### src/rtl/regfile_write_arbiter.sv
// Shares the register file write port between the ALU writeback path (requester 0)
// and the memory-load path (requester 1). Each requester has a one-entry buffer,
// and a round-robin arbiter drains one buffered write per cycle.
module regfile_write_arbiter #(
  parameter int unsigned ADDR_W   = 3,
  parameter int unsigned DATA_W   = 8,
  parameter int unsigned NUM_REGS = 8
) (
  input  logic              clk,
  input  logic              rst,
  input  logic              req0_valid,
  input  logic [ADDR_W-1:0] req0_adr,
  input  logic [DATA_W-1:0] req0_data,
  output logic              req0_ready,
  input  logic              req1_valid,
  input  logic [ADDR_W-1:0] req1_adr,
  input  logic [DATA_W-1:0] req1_data,
  output logic              req1_ready,
  output logic              RegWrite,
  output logic [ADDR_W-1:0] WrAdr,
  output logic [DATA_W-1:0] WrData,
  output logic [NUM_REGS-1:0] pending
);

  logic              full0;
  logic              full1;
  logic [ADDR_W-1:0] adr0;
  logic [ADDR_W-1:0] adr1;
  logic [DATA_W-1:0] data0;
  logic [DATA_W-1:0] data1;
  logic              rr;

  logic grant0;
  logic grant1;
  logic xfer0;
  logic xfer1;

  // Grant depends on buffer state only; rr breaks the tie when both are full.
  always_comb begin
    grant0 = full0 && (!full1 || !rr);
    grant1 = full1 && (!full0 || rr);
  end

  // A buffer can accept when empty or when it is being drained this cycle.
  always_comb begin
    req0_ready = !full0 || grant0;
    req1_ready = !full1 || grant1;
    xfer0      = req0_valid && req0_ready;
    xfer1      = req1_valid && req1_ready;
  end

  // Drive the register file write port from the granted buffer.
  always_comb begin
    RegWrite = 1'b0;
    WrAdr    = '0;
    WrData   = '0;
    if (grant0) begin
      RegWrite = 1'b1;
      WrAdr    = adr0;
      WrData   = data0;
    end else if (grant1) begin
      RegWrite = 1'b1;
      WrAdr    = adr1;
      WrData   = data1;
    end
  end

  // Pending bitmap; r0 is never buffered so bit 0 stays clear.
  always_comb begin
    pending = '0;
    for (int unsigned k = 1; k < NUM_REGS; k++) begin
      pending[k] = (full0 && (adr0 == ADDR_W'(k))) || (full1 && (adr1 == ADDR_W'(k)));
    end
  end

  // Buffer load/drain and round-robin pointer; writes to r0 are accepted but dropped.
  always_ff @(posedge clk or posedge rst) begin
    if (rst) begin
      full0 <= 1'b0;
      full1 <= 1'b0;
      adr0  <= '0;
      adr1  <= '0;
      data0 <= '0;
      data1 <= '0;
      rr    <= 1'b0;
    end else begin
      if (xfer0) begin
        full0 <= (req0_adr != '0);
        adr0  <= req0_adr;
        data0 <= req0_data;
      end else if (grant0) begin
        full0 <= 1'b0;
      end

      if (xfer1) begin
        full1 <= (req1_adr != '0);
        adr1  <= req1_adr;
        data1 <= req1_data;
      end else if (grant1) begin
        full1 <= 1'b0;
      end

      if (full0 && full1) begin
        rr <= !rr;
      end
    end
  end

endmodule

### config.mk
export PLATFORM = ihp-sg13g2
export DESIGN_NAME = regfile_write_arbiter
export DESIGN_NICKNAME = d
export VERILOG_FILES = /design/src/rtl/regfile_write_arbiter.sv
export SDC_FILE = /design/constraint.sdc
export NUM_CORES = 1
export LEC_CHECK = 0
export BUFFER_PORTS_ARGS = -buffer_cell sg13g2_buf_4
export CAP_MARGIN = 15
export CORE_MARGIN = 30
export CORE_UTILIZATION = 55
export CTS_CLUSTER_DIAMETER = 100
export DETAILED_ROUTE_END_ITERATION = 8
export GPL_TIMING_DRIVEN = 1
export PLACE_DENSITY = 0.86
export SETUP_SLACK_MARGIN = 0.05
export SYNTH_ARGS = -nofsm -noshare
export SYNTH_HDL_FRONTEND = slang
export SYNTH_SLANG_ARGS = --single-unit
### constraint.sdc
create_clock -name clk -period 1.93 [get_ports clk]
set_input_delay 0.2895 -clock clk [delete_from_list [all_inputs] [get_ports clk]]
set_output_delay 0.2895 -clock clk [all_outputs]
set_load 0.005 [all_outputs]
==> Yosys cells after proc, flatten, opt, wreduce, memory -nomap -nowiden <==
Index checks and enable logic that the tools add are counted.
{ "word_totals": {"inputBits": 26, "ff_bits": 25, "out_inout_bits": 22, "elab_cells": 68} }
{ "classes": {"muxes": 10, "n_reduce_logical": 37, "eq_ne": 14} }
{ "ops": {"columns": ["cell", "n"], "rows": [
  ["$eq 3x3->1 const B", 8],
  ["$logic_and 1x1->1", 19],
  ["$mux 8", 2],
  ["$eq 3x2->1 const B", 4],
  ["$logic_or 1x1->1", 11],
  ["$eq 3x1->1 const B", 2],
  ["$mux 1", 6],
  ["$mux 3", 2],
  ["$reduce_bool 3->1", 2],
  ["$reduce_bool 2->1", 2],
  ["$logic_not 1->1", 3]
]} }

==> Depth between registers and ports, before layout <==
Gate-level depths: netlist of run 1.
{ "depth": {"depth_word": 6, "ltp_mapped": 5, "ltp_nobuf": 3} }

==> Worst setup path before layout of run 1 <==
No wires, ideal clock.
{ "synth_path": {"path_type": "register -> output", "from": "register full1", "to": "output WrAdr[0]", "arrival_ns": 0.606, "n_path_buf": 2, "setup_slack_ns": 1.035, "t_required_ns": 1.640, "path_stages_with_launch": 6, "cell_sequence": "dfrbpq_1 -> buf_8 -> nand2_1 -> buf_1 -> nand3_1 -> o21ai_1"} }
{ "synth_via": {"elab_chain_len": 4, "elab_cells_between_ends": 6, "classes_between": "mux: 2; reduce/logical: 4"} }
{ "synth_rtl": {"columns": ["item", "line", "rtl"], "rows": [
  ["from (decl)", "26", "logic full1;"],
  ["from (signal assigned)", "96", "full1 <= (req1_adr != '0);"],
  ["$logic_not 1->1", "40", "grant0 = full0 && (!full1 || !rr);"],
  ["$logic_or 1x1->1", "40", null],
  ["$logic_and 1x1->1", "40", null],
  ["$mux 3 (*)", "57", "if (grant0) begin"],
  ["to (decl)", "20", "output logic [ADDR_W-1:0] WrAdr,"]
]} }
Every way passes the cells marked *; elsewhere a longest branch is shown, timed or not.

==> Final worst setup path of run 1 <==
{ "layout_path": {"from": "register rr", "to": "output WrData[2]"} }
{ "layout_via": {"elab_chain_len": 4, "elab_cells_between_ends": 7, "classes_between": "mux: 2; reduce/logical: 5"} }
{ "layout_rtl": {"columns": ["item", "line", "rtl"], "rows": [
  ["from (decl)", "31", "logic rr;"],
  ["from (signal assigned)", "104", "rr <= !rr;"],
  ["$logic_or 1x1->1 or $logic_not 1->1 (tied branches)", "41, 40", null],
  ["$logic_and 1x1->1 or $logic_or 1x1->1 (tied branches)", "41, 40", null],
  ["$mux 8 or $logic_and 1x1->1 (tied branches)", "61, 40", null],
  ["$mux 8 (*)", "57", null],
  ["to (decl)", "21", "output logic [DATA_W-1:0] WrData,"]
]} }
Marked as above.

==> results of run 1 <==
[worst paths after layout]
| path | endpoint | slack (ns) | cells after the start |
|---|---|---|---|
| min in group asynchronous | data0[2] | 0.38 | 2 |
| max in group asynchronous | adr1[2] | 1.26 | 3 |
| min reg2reg | data1[7] | 0.33 | 1 |
| min | data1[7] | 0.27 | 2 |
| max reg2reg | data0[4] | 0.81 | 4 |
| max | WrData[2] | 0.52 | 5 |
[through the flow]
stage	hold WS, ns	utilization, %	total power (µW)
after CTS	0.2645	72.71	1555
after global routing	0.2464	72.71	1621
after global placement	0.3072	71.24	1379
final	0.2717	72.71	1540
after detailed placement	0.3125	71.24	1401
after floorplan	0.2893	-	1163
[registers in the layout (all words and copies together) (netlist names)]
signal,cells
data0,8
data1,8
adr0,3
adr1,3
full0,1
full1,1
rr,1
[kinds of logic (layout without fill, tap and decap cells)]
logic type	Yosys count	in the layout	share of synthesized area, %
AOI/OAI and AO/OA	20	20	7.645
and+or+nand+nor	37	37	14.30
DFF	25	25	51.61
buffers and inverters	23	79	8.716
xor gates and xnor gates	1	1	0.6116
other	1	1	0.3058
muxes	22	22	16.82
[power by group]
group	total (µW)	switching [µW]	internal, µW
clock network	159	102	56.7
logic	477	201	275
registers	905	65.7	840
[synth_stat cells]
cell      instances  share of area (%)
and4_1            1               0.61
buf_1             3               0.92
buf_2             1               0.38
buf_8             4                4.0
dfrbpq_1         25                 52
inv_1            15                3.4
mux2_1           22                 17
nand2_1           6                1.8
nand2_2           2               0.92
nand2b_1          3                1.1
nand3_1          15                5.7
nand3b_1          1               0.54
nand4_1           1               0.46
nor2b_1           3                1.1
nor3_1            3                1.1
o21ai_1          20                7.6
or2_1             2               0.76
tielo             1               0.31
xnor2_1           1               0.61
[area by class of cell]
type / instances / area, µm² / area share (%)
clock buffers: 5 / 45.36 / 1.487
clock inverters: 3 / 16.33 / 0.5354
inverters: 15 / 81.65 / 2.677
multi-input cells: 80 / 934.4 / 30.64
flip-flops and latches: 25 / 1225 / 40.15
tie cells: 1 / 7.258 / 0.2380
repair buffers: 56 / 740.3 / 24.27
[routing by layer]
| layer | track usage (%) | vias up |
|---|---|---|
| Metal4 | 0 | 0 |
| Metal2 | 11.46 | 478 |
| Metal1 | - | 567 |
| Metal5 | 0 | - |
| Metal3 | 7.789 | 12 |
==> impl_results.md, run 1 <==
* Drt drc at 0
* Max clock buf depth at 2
* F_max at 711.7 MHz
* Post-Place Worst Slack at 0.7649 ns
* Placed Cells incl. Taps at 177
* IO Port Bufs at 46
* Setup Fix Bufs, Post-CTS at 0
* First-pass GRT wire length at 7.912 mm
* RR Startpoint: full0
* # diodes at 0
* Critical Path End Type: primary output
* Starting density of the core at 56.57%
* Worst Tran Pin Value at 0.2296 ns
* TritonCTS clock tree: done
* Worst Path Class, Setup: flop to primary output
* Total grt overflow at 0
* Fill count at 193
* Worst-path clk slew at 0.07 ns
* DRT Metal2 WL at 2.756 mm
* Commonest non-fill, non-tap cells in the layout: 46 x buf_4, 25 x dfrbpq_1, 22 x mux2_1
* Post-Syn Nets at 155
* Total die area at 15800 µm²
* Hold_sp: req1_data[7]
* Post-Syn Area at 2373 µm²
* Setup Skew at 0.005601 ns
* Period utilisation layout at 72.80%
* Ys Warns at 1
* Mapped Cells at 129
* Vias in the first global route at 1125
* Max-fanout violation count at 0
* Area growth, synth to finish at 28.52%
* CP top delay family: buffers and inverters
* Crit-path max cell delay at 0.23 ns
* Sequential share of the synthesized area at 51.61%
* H-tree levels at 2
* Final setup violation count at 0
* Die H at 125.7 µm
* Maximum VDD drop at 2972 µV
* Max-slew violations at 0
* Setup crit start: rr
* Post-route cell area at 3050 µm²
* Initial DRC Count at 48
* Die Wd at 125.7 µm
* Pwr Density at 505.1 nW/µm²
* Leakage Power at 0.09490 µW
* Crit path cell chain: nand2_1 -> buf_1 -> nand3_1 -> o21ai_1 -> buf_4
* Largest net degree at the start of global routing at 9
* Clock Latency Late Sink at 0.20 ns
* Netlist cell types at 19
* CP required at 1.64 ns
* Initial antenna violation count at 0
* Post-Syn Area per Cell at 18.40 µm²
* CP arrival at 1.12 ns
* CP max-delay cell: dfrbpq_1
* Routed vias/inst at 5.714
* Post-DP HPWL at 4.495 mm
* Via count at 1057
* Area after DPL at 2988 µm²
* I/O pin cnt at 48
* Bufs and invs on worst path at 2
* Commonest non-fill, non-tap cell in the layout: buf_4
* Drt pass-1 iters at 4
* CP Max Fanout at 8
* CTS resizes at 0
* Wirelength, routed at 5.248 mm
* Slew margin rel. at 90.84%
* Nets at 210
* Hold Vio Cnt, Final at 0
* RSZ-0062 raised after global routing: no
* Routed wl Metal3 at 2.439 mm
* Clock sinks at 25
* CTS root buffer: buf_2
* Setup TNS at 0 ns
* Setup WS post-layout at 0.5250 ns
* Hold Path Class: primary input to flop
* Hold buffer count at cts at 0
* Core ar. at 4195 µm²
* DR WL/cell at 28.37 µm
* Final Wtd Congestion at 0.5602
* Fin cells at 185
* CP Launch Type: flop
* Status: complete, no violations
* N_taps at 0
* Total Routing Usage GR at 4.710%
* Fin crit period at 1.405 ns
* Register bit count reported by yosys at 25
* Highest routed metal layer: Metal4
* MaxCap Viol Count at 0
* Share of cells above drive strength 1 at 28.65%
* Metal4 wire len at 51 µm
* Routed Antenna Nets at 0
* CTS buffer count at 5
* Rows at 17
Power figures use the tool's default switching activity.
==> inputs of run 2 (changes only) <==
CORE_UTILIZATION = 51   (was 55)
PLACE_DENSITY = 0.81   (was 0.86)
clock period = 1.3 ns   (was 1.93 ns; I/O delays follow)
==> run 2 against run 1 <==
Against the previous run: via count rose by 2.0%; clock skew fell by 0.0041 ns; sequential share of layout area fell by 0.74 points; combinational power is 55% higher; cell area up 2.3%; non-clock buffer count up 5; global-route usage fell by 0.21 points; first-iteration DRC count fell by 17%; clock power grew 52%; largest power group unchanged.
==> impl_results.md, run 2 (same netlist as run 1, synthesis figures left out) <==
* Sequential share of power at 57.8% (was 58.8%)
* Worst Path Class, Setup: flop to primary output (unchanged)
* CP arrival at 0.99 ns (was 1.12 ns)
* Area growth, synth to finish at 31.50% (was 28.52%)
* Drt pass-1 iters at 4 (unchanged)
* Final setup violation count at 0 (unchanged)
* RR Startpoint: rr (was full0)
* Post-DP HPWL at 4.526 mm (was 4.495 mm)
* Busiest layer in global routing: Metal2 (unchanged)
* First-pass GRT wire length at 7.948 mm (was 7.912 mm)
* GR Metal2 Demand/Resource at 11.09% (was 11.46%)
* Crit path cell chain: buf_2 -> nor2b_2 -> buf_1 -> nand2_1 -> o21ai_1 -> buf_4 (was nand2_1 -> buf_1 -> nand3_1 -> o21ai_1 -> buf_4)
* Clock Latency Late Sink at 0.19 ns (was 0.20 ns)
* Max-fanout violation count at 0 (unchanged)
* DR WL/cell at 27.94 µm (was 28.37 µm)
* Nets at 215 (was 210)
* Largest net degree at the start of global routing at 9 (unchanged)
* Hold Path End: data0[6] (was data1[7])
* Vias in the first global route at 1156 (was 1125)
* Hold Path Class: primary input to flop (unchanged)
* Total grt overflow at 0 (unchanged)
* # diodes at 0 (unchanged)
* Share of cells above drive strength 1 at 32.63% (was 28.65%)
* Leakage Power at 0.1025 µW (was 0.09490 µW)
* CP Max Fanout at 6 (was 8)
* I/O pin cnt at 48 (unchanged)
* Setup Skew at 0.001525 ns (was 0.005601 ns)
* Initial antenna violation count at 0 (unchanged)
* Register Area at 1230 µm² (was 1225 µm²)
* CTS buffer count at 5 (unchanged)
* CP required at 1.11 ns (was 1.64 ns)
* Biggest regs: data0: 8 flops, data1: 8 flops (unchanged)
* Metal3 track demand over resource at 7.338% (was 7.789%)
* Setup TNS at 0 ns (unchanged)
* CTS root buffer: buf_2 (unchanged)
* Fill count at 198 (was 193)
* Sw frac at 24.00% (was 23.93%)
* Clock power frac at 10.4% (was 10.3%)
* Hold Vio Cnt, Final at 0 (unchanged)
* Metal4 Use GR at 0% (unchanged)
* Core ar. at 4349 µm² (was 4195 µm²)
* Multi-input combinational cell area at 938.0 µm² (was 934.4 µm²)
* Internal power at 1772 µW (was 1172 µW)
* Routed Antenna Nets at 0 (unchanged)
* Worst-path clk slew at 0.07 ns (about the same)
* RSZ-0062 raised after global routing: yes (was no)
* DRT Metal2 WL at 2.799 mm (was 2.756 mm)
* Status: complete, no violations (unchanged)
* TritonCTS clock tree: done (unchanged)
* N_taps at 0 (unchanged)
* Total Routing Usage GR at 4.502% (was 4.710%)
* Wirelength, routed at 5.308 mm (was 5.248 mm)
* CP top delay family: buffers and inverters (unchanged)
* Clock sinks at 25 (unchanged)
* Hold_sp: req0_data[6] (was req1_data[7])
* Total die area at 16440 µm² (was 15800 µm²)
* Crit-path max cell delay at 0.23 ns (about the same)
* Combinational cell fraction of total power at 31.8% (was 30.9%)
* CP max-delay cell: dfrbpq_2 (was dfrbpq_1)
* R2R cell count at 4 (unchanged)
* Routed wl Metal3 at 2.455 mm (was 2.439 mm)
* Initial DRC Count at 40 (was 48)
* Pwr Density at 747.1 nW/µm² (was 505.1 nW/µm²)
* MaxCap Viol Count at 0 (unchanged)
* Period utilisation layout at 90.86%
* Sw power at 559.6 µW (was 368.7 µW)
* Hold_ws at 0.1804 ns (was 0.2717 ns)
* Commonest non-fill, non-tap cell in the layout: buf_4 (unchanged)
* Maximum VDD drop at 4892 µV (was 2972 µV)
* Fin crit period at 1.181 ns
* Max-slew violations at 0 (unchanged)
* Die Wd at 128.2 µm (was 125.7 µm)
* Metal4 wire len at 53 µm (was 51 µm)
* Hold buffer count at cts at 0 (unchanged)
* Max clock buf depth at 2 (unchanged)
* CP Launch Type: flop (unchanged)
* Worst Tran Pin Value at 0.2106 ns (was 0.2296 ns)
* Hold path cells at 2 (unchanged)
* Commonest non-fill, non-tap cells in the layout: 49 x buf_4, 22 x mux2_1, 22 x dfrbpq_1 (was 46 x buf_4, 25 x dfrbpq_1, 22 x mux2_1)
* Tot Pwr at 2331 µW (was 1540 µW)
* Slew margin rel. at 91.60% (was 90.84%)
* Die H at 128.2 µm (was 125.7 µm)
* Via count at 1078 (was 1057)
* Critical Path End Type: primary output (unchanged)
* Starting density of the core at 54.57% (was 56.57%)
* Final Wtd Congestion at 0.5564 (was 0.5602)
* Levels on crit path at 6 (was 5)
* Drt drc at 0 (unchanged)
* Bufs and invs on worst path at 3 (was 2)
* Routed vias/inst at 5.674 (was 5.714)
* F_max at 846.6 MHz
* IO Port Bufs at 46 (unchanged)
* Critical R2R Capture: data1[6] (was data0[4])
* Rows at 17 (unchanged)
* H-tree levels at 2 (unchanged)
* R2R Setup Slk at 0.26 ns (was 0.81 ns)
-- run 2: what timing repair did --
item / 4_1_cts / 5_1_grt
pin swaps: 0 / 1
gates resized for setup: 3 / 9
setup buffers: 0 / 4
endpoints found under the setup margin: 9 / 15
-- run 2: area by class of cell --
cell class,instances,share of cell area (%)
inverter,15,2.616
timing repair buffer,61,25.70
clock inverter,3,0.5233
clock buffer,5,1.453
sequential,25,39.42
tie,1,0.2326
multi-input combinational,80,30.06
-- run 2: worst register-to-register path: cells and delay by family, from the launching register on --
kind,cells,stage delay (ns)
buffers and inverters,1,0.22
flip-flops,1,0.22
multiplexers,1,0.21
AND/OR/NAND/NOR,2,0.29
-- run 2: layer usage --
layer | part of all wire [%] | vias up
Metal2 | 53 | 493
Metal1 | - | 574
Metal5 | 0 | -
Metal4 | 1.0 | 0
Metal3 | 46 | 11
-- run 2: metrics by stage --
step / instance area, µm² / setup WS (ns) / cells / utilization, %
floorplan: 2373 / 0.4505 / 129 / -
global placement: 2996 / 0.2746 / 178 / 68.88
detailed placement: 2996 / 0.2160 / 178 / 68.88
CTS: 3065 / 0.01448 / 186 / 70.46
global route: 3121 / 0.04235 / 190 / 71.76
finish: 3121 / 0.1188 / 190 / 71.76
-- run 2: worst max path at each step --
stage | startpoint | end | slack (ns)
after floorplan | full1 | adr0[0] | 0.45
after global placement | full1 | data0[2] | 0.27
after detailed placement | full1 | pending[3] | 0.22
after CTS | full1 | pending[3] | 0.01
after global routing | full1 | pending[3] | 0.04
final | full1 | pending[1] | 0.12
-- run 2: power by group through the flow --
stage                     Sequential, µW  Clock, µW  Combinational, µW
after detailed placement            1360          0                714
after floorplan                     1330          0                401
after global routing                1370        270                810
after CTS                           1340        247                725
final                               1350        242                741
after global placement              1360          0                694
==> inputs of run 3 (changes only) <==
PLACE_DENSITY = 0.86   (was 0.81)
==> run 3 against run 2 <==
Against the previous run: critical path depth down 1; routed wire length up 2.5%; hold slack better by 0.0014 ns; sequential share of layout area up 0.35 points; highest routed layer is now Metal5.
==> impl_results.md, run 3 (same netlist as run 1, synthesis figures left out) <==
* Status: complete, no violations (unchanged)
* Worst Tran Pin Value at 0.2157 ns (was 0.2106 ns)
* Die Wd at 128.2 µm (unchanged)
* # diodes at 0 (unchanged)
* Crit-path max cell delay at 0.24 ns (was 0.23 ns)
* Core ar. at 4349 µm² (unchanged)
* I/O pin cnt at 48 (unchanged)
* Clock sinks at 25 (unchanged)
* Routed vias/inst at 5.876 (was 5.674)
* Setup Skew at 0.004816 ns (was 0.001525 ns)
* CP required at 1.11 ns (about the same)
* CTS root buffer: buf_2 (unchanged)
* Area growth, synth to finish at 29.97% (was 31.50%)
* CP top delay family: buffers and inverters (unchanged)
* CTS buffer count at 5 (unchanged)
* Hold Vio Cnt, Final at 0 (unchanged)
* Leakage Power at 0.1029 µW (was 0.1025 µW)
* MaxCap Viol Count at 0 (unchanged)
* CP Launch Type: flop (unchanged)
* Routed Antenna Nets at 0 (unchanged)
* Vias in the first global route at 1155 (was 1156)
* Max-fanout violation count at 0 (unchanged)
* First-pass GRT wire length at 8.006 mm (was 7.948 mm)
* Commonest non-fill, non-tap cells in the layout: 47 x buf_4, 24 x dfrbpq_1, 22 x mux2_1 (was 49 x buf_4, 22 x mux2_1, 22 x dfrbpq_1)
* Critical Path End Type: primary output (unchanged)
* Wirelength, routed at 5.443 mm (was 5.308 mm)
* Via count at 1093 (was 1078)
* DR WL/cell at 29.26 µm (was 27.94 µm)
* Bufs and invs on worst path at 2 (was 3)
* Largest net degree at the start of global routing at 9 (unchanged)
* H-tree levels at 2 (unchanged)
* Total die area at 16440 µm² (unchanged)
* Max clock buf depth at 2 (unchanged)
* Pwr Density at 753.5 nW/µm² (was 747.1 nW/µm²)
* Initial DRC Count at 51 (was 40)
* RSZ-0062 raised after global routing: yes (unchanged)
* Share of cells above drive strength 1 at 33.33% (was 32.63%)
* Crit path cell chain: buf_2 -> nor2b_2 -> nand3_1 -> o21ai_1 -> buf_4 (was buf_2 -> nor2b_2 -> buf_1 -> nand2_1 -> o21ai_1 -> buf_4)
* Worst Path Class, Setup: flop to primary output (unchanged)
* Initial antenna violation count at 0 (unchanged)
* Hold path cells at 2 (unchanged)
* IO Port Bufs at 46 (unchanged)
* Hold Path Class: primary input to flop (unchanged)
* Slew margin rel. at 91.40% (was 91.60%)
* Drt drc at 0 (unchanged)
* Setup TNS at 0 ns (unchanged)
* Commonest non-fill, non-tap cell in the layout: buf_4 (unchanged)
* CP Max Fanout at 6 (unchanged)
* Rows at 17 (unchanged)
* TritonCTS clock tree: done (unchanged)
* Placed Cells incl. Taps at 177 (was 178)
* F_max at 865.3 MHz (was 846.6 MHz)
* CP arrival at 0.96 ns (was 0.99 ns)
* N_taps at 0 (unchanged)
* Total grt overflow at 0 (unchanged)
* Post-DP HPWL at 4.672 mm (was 4.526 mm)
* CP max-delay cell: dfrbpq_2 (unchanged)
* Final Wtd Congestion at 0.5563 (was 0.5564)
* Die H at 128.2 µm (unchanged)
* R2R cell count at 4 (unchanged)
* Clock Latency Late Sink at 0.20 ns (was 0.19 ns)
* Final setup violation count at 0 (unchanged)
* Starting density of the core at 54.57% (unchanged)
* Fin cells at 186 (was 190)
* Levels on crit path at 5 (was 6)
* Drt pass-1 iters at 4 (unchanged)
* Total Routing Usage GR at 4.633% (was 4.502%)
* Nets at 211 (was 215)
* Worst-path clk slew at 0.07 ns (about the same)
* Max-slew violations at 0 (unchanged)
* Fin crit period at 1.156 ns (was 1.181 ns)
* Biggest regs: data0: 8 flops, data1: 8 flops (unchanged)
* Period utilisation layout at 88.90% (was 90.86%)
* Maximum VDD drop at 6524 µV (was 4892 µV)
==> run 3: report_power, final <==
group | total [µW] | internal, µW | switching (µW)
Clock | 238 | 84.3 | 154
Combinational | 733 | 427 | 305
Sequential | 1350 | 1250 | 105
Total | 2320 | 1760 | 565
==> run 3: metal layers <==
| layer | wire, µm | vias up | global-route usage (%) |
|---|---|---|---|
| Metal3 | 2476 | 29 | 7.448 |
| Metal5 | 5 | - | 0 |
| Metal4 | 140 | 4 | 0.1140 |
| Metal1 | - | 567 | - |
| Metal2 | 2821 | 493 | 11.43 |
==> run 3: final cells by class <==
class                      count  area (µm²)
sequential                    25        1227
timing repair buffer          57       762.0
tie                            1       7.258
inverter                      15       81.65
clock inverter                 3       16.33
multi-input combinational     80       945.3
clock buffer                   5       45.36
fill                         202        1265
==> run 3: timing repair <==
item                       in CTS  in global routing
gates resized for setup         2                  6
setup endpoints to repair       6                 14
setup buffers                   1                  0
hold buffers                    0                  0
pin swaps                       1                  0
==> run 3: worst paths after layout <==
check | start | to | slack (ns)
worst max-delay path | full1 | pending[3] | 0.14
worst min-delay path | req1_data[2] | data1[2] | 0.18
worst max register to register | rr | data1[5] | 0.19
worst min register to register | data1[7] | data1[7] | 0.33
max in group asynchronous | rst | data1[0] | 0.68
min in group asynchronous | rst | data1[7] | 0.34
==> run 3: through the flow <==
step / instance area, µm² / worst slack, ns / hold slack (ns) / utilization [%] / power, µW
after global routing: 3084 / 0.04763 / 0.1531 / 70.92 / 2433
after global placement: 2992 / 0.2968 / 0.3076 / 68.79 / 2051
final: 3084 / 0.1443 / 0.1819 / 70.92 / 2324
after floorplan: 2373 / 0.4505 / 0.2893 / - / 1727
after CTS: 3065 / 0.05746 / 0.1711 / 70.46 / 2325
after detailed placement: 2992 / 0.2015 / 0.3116 / 68.79 / 2087
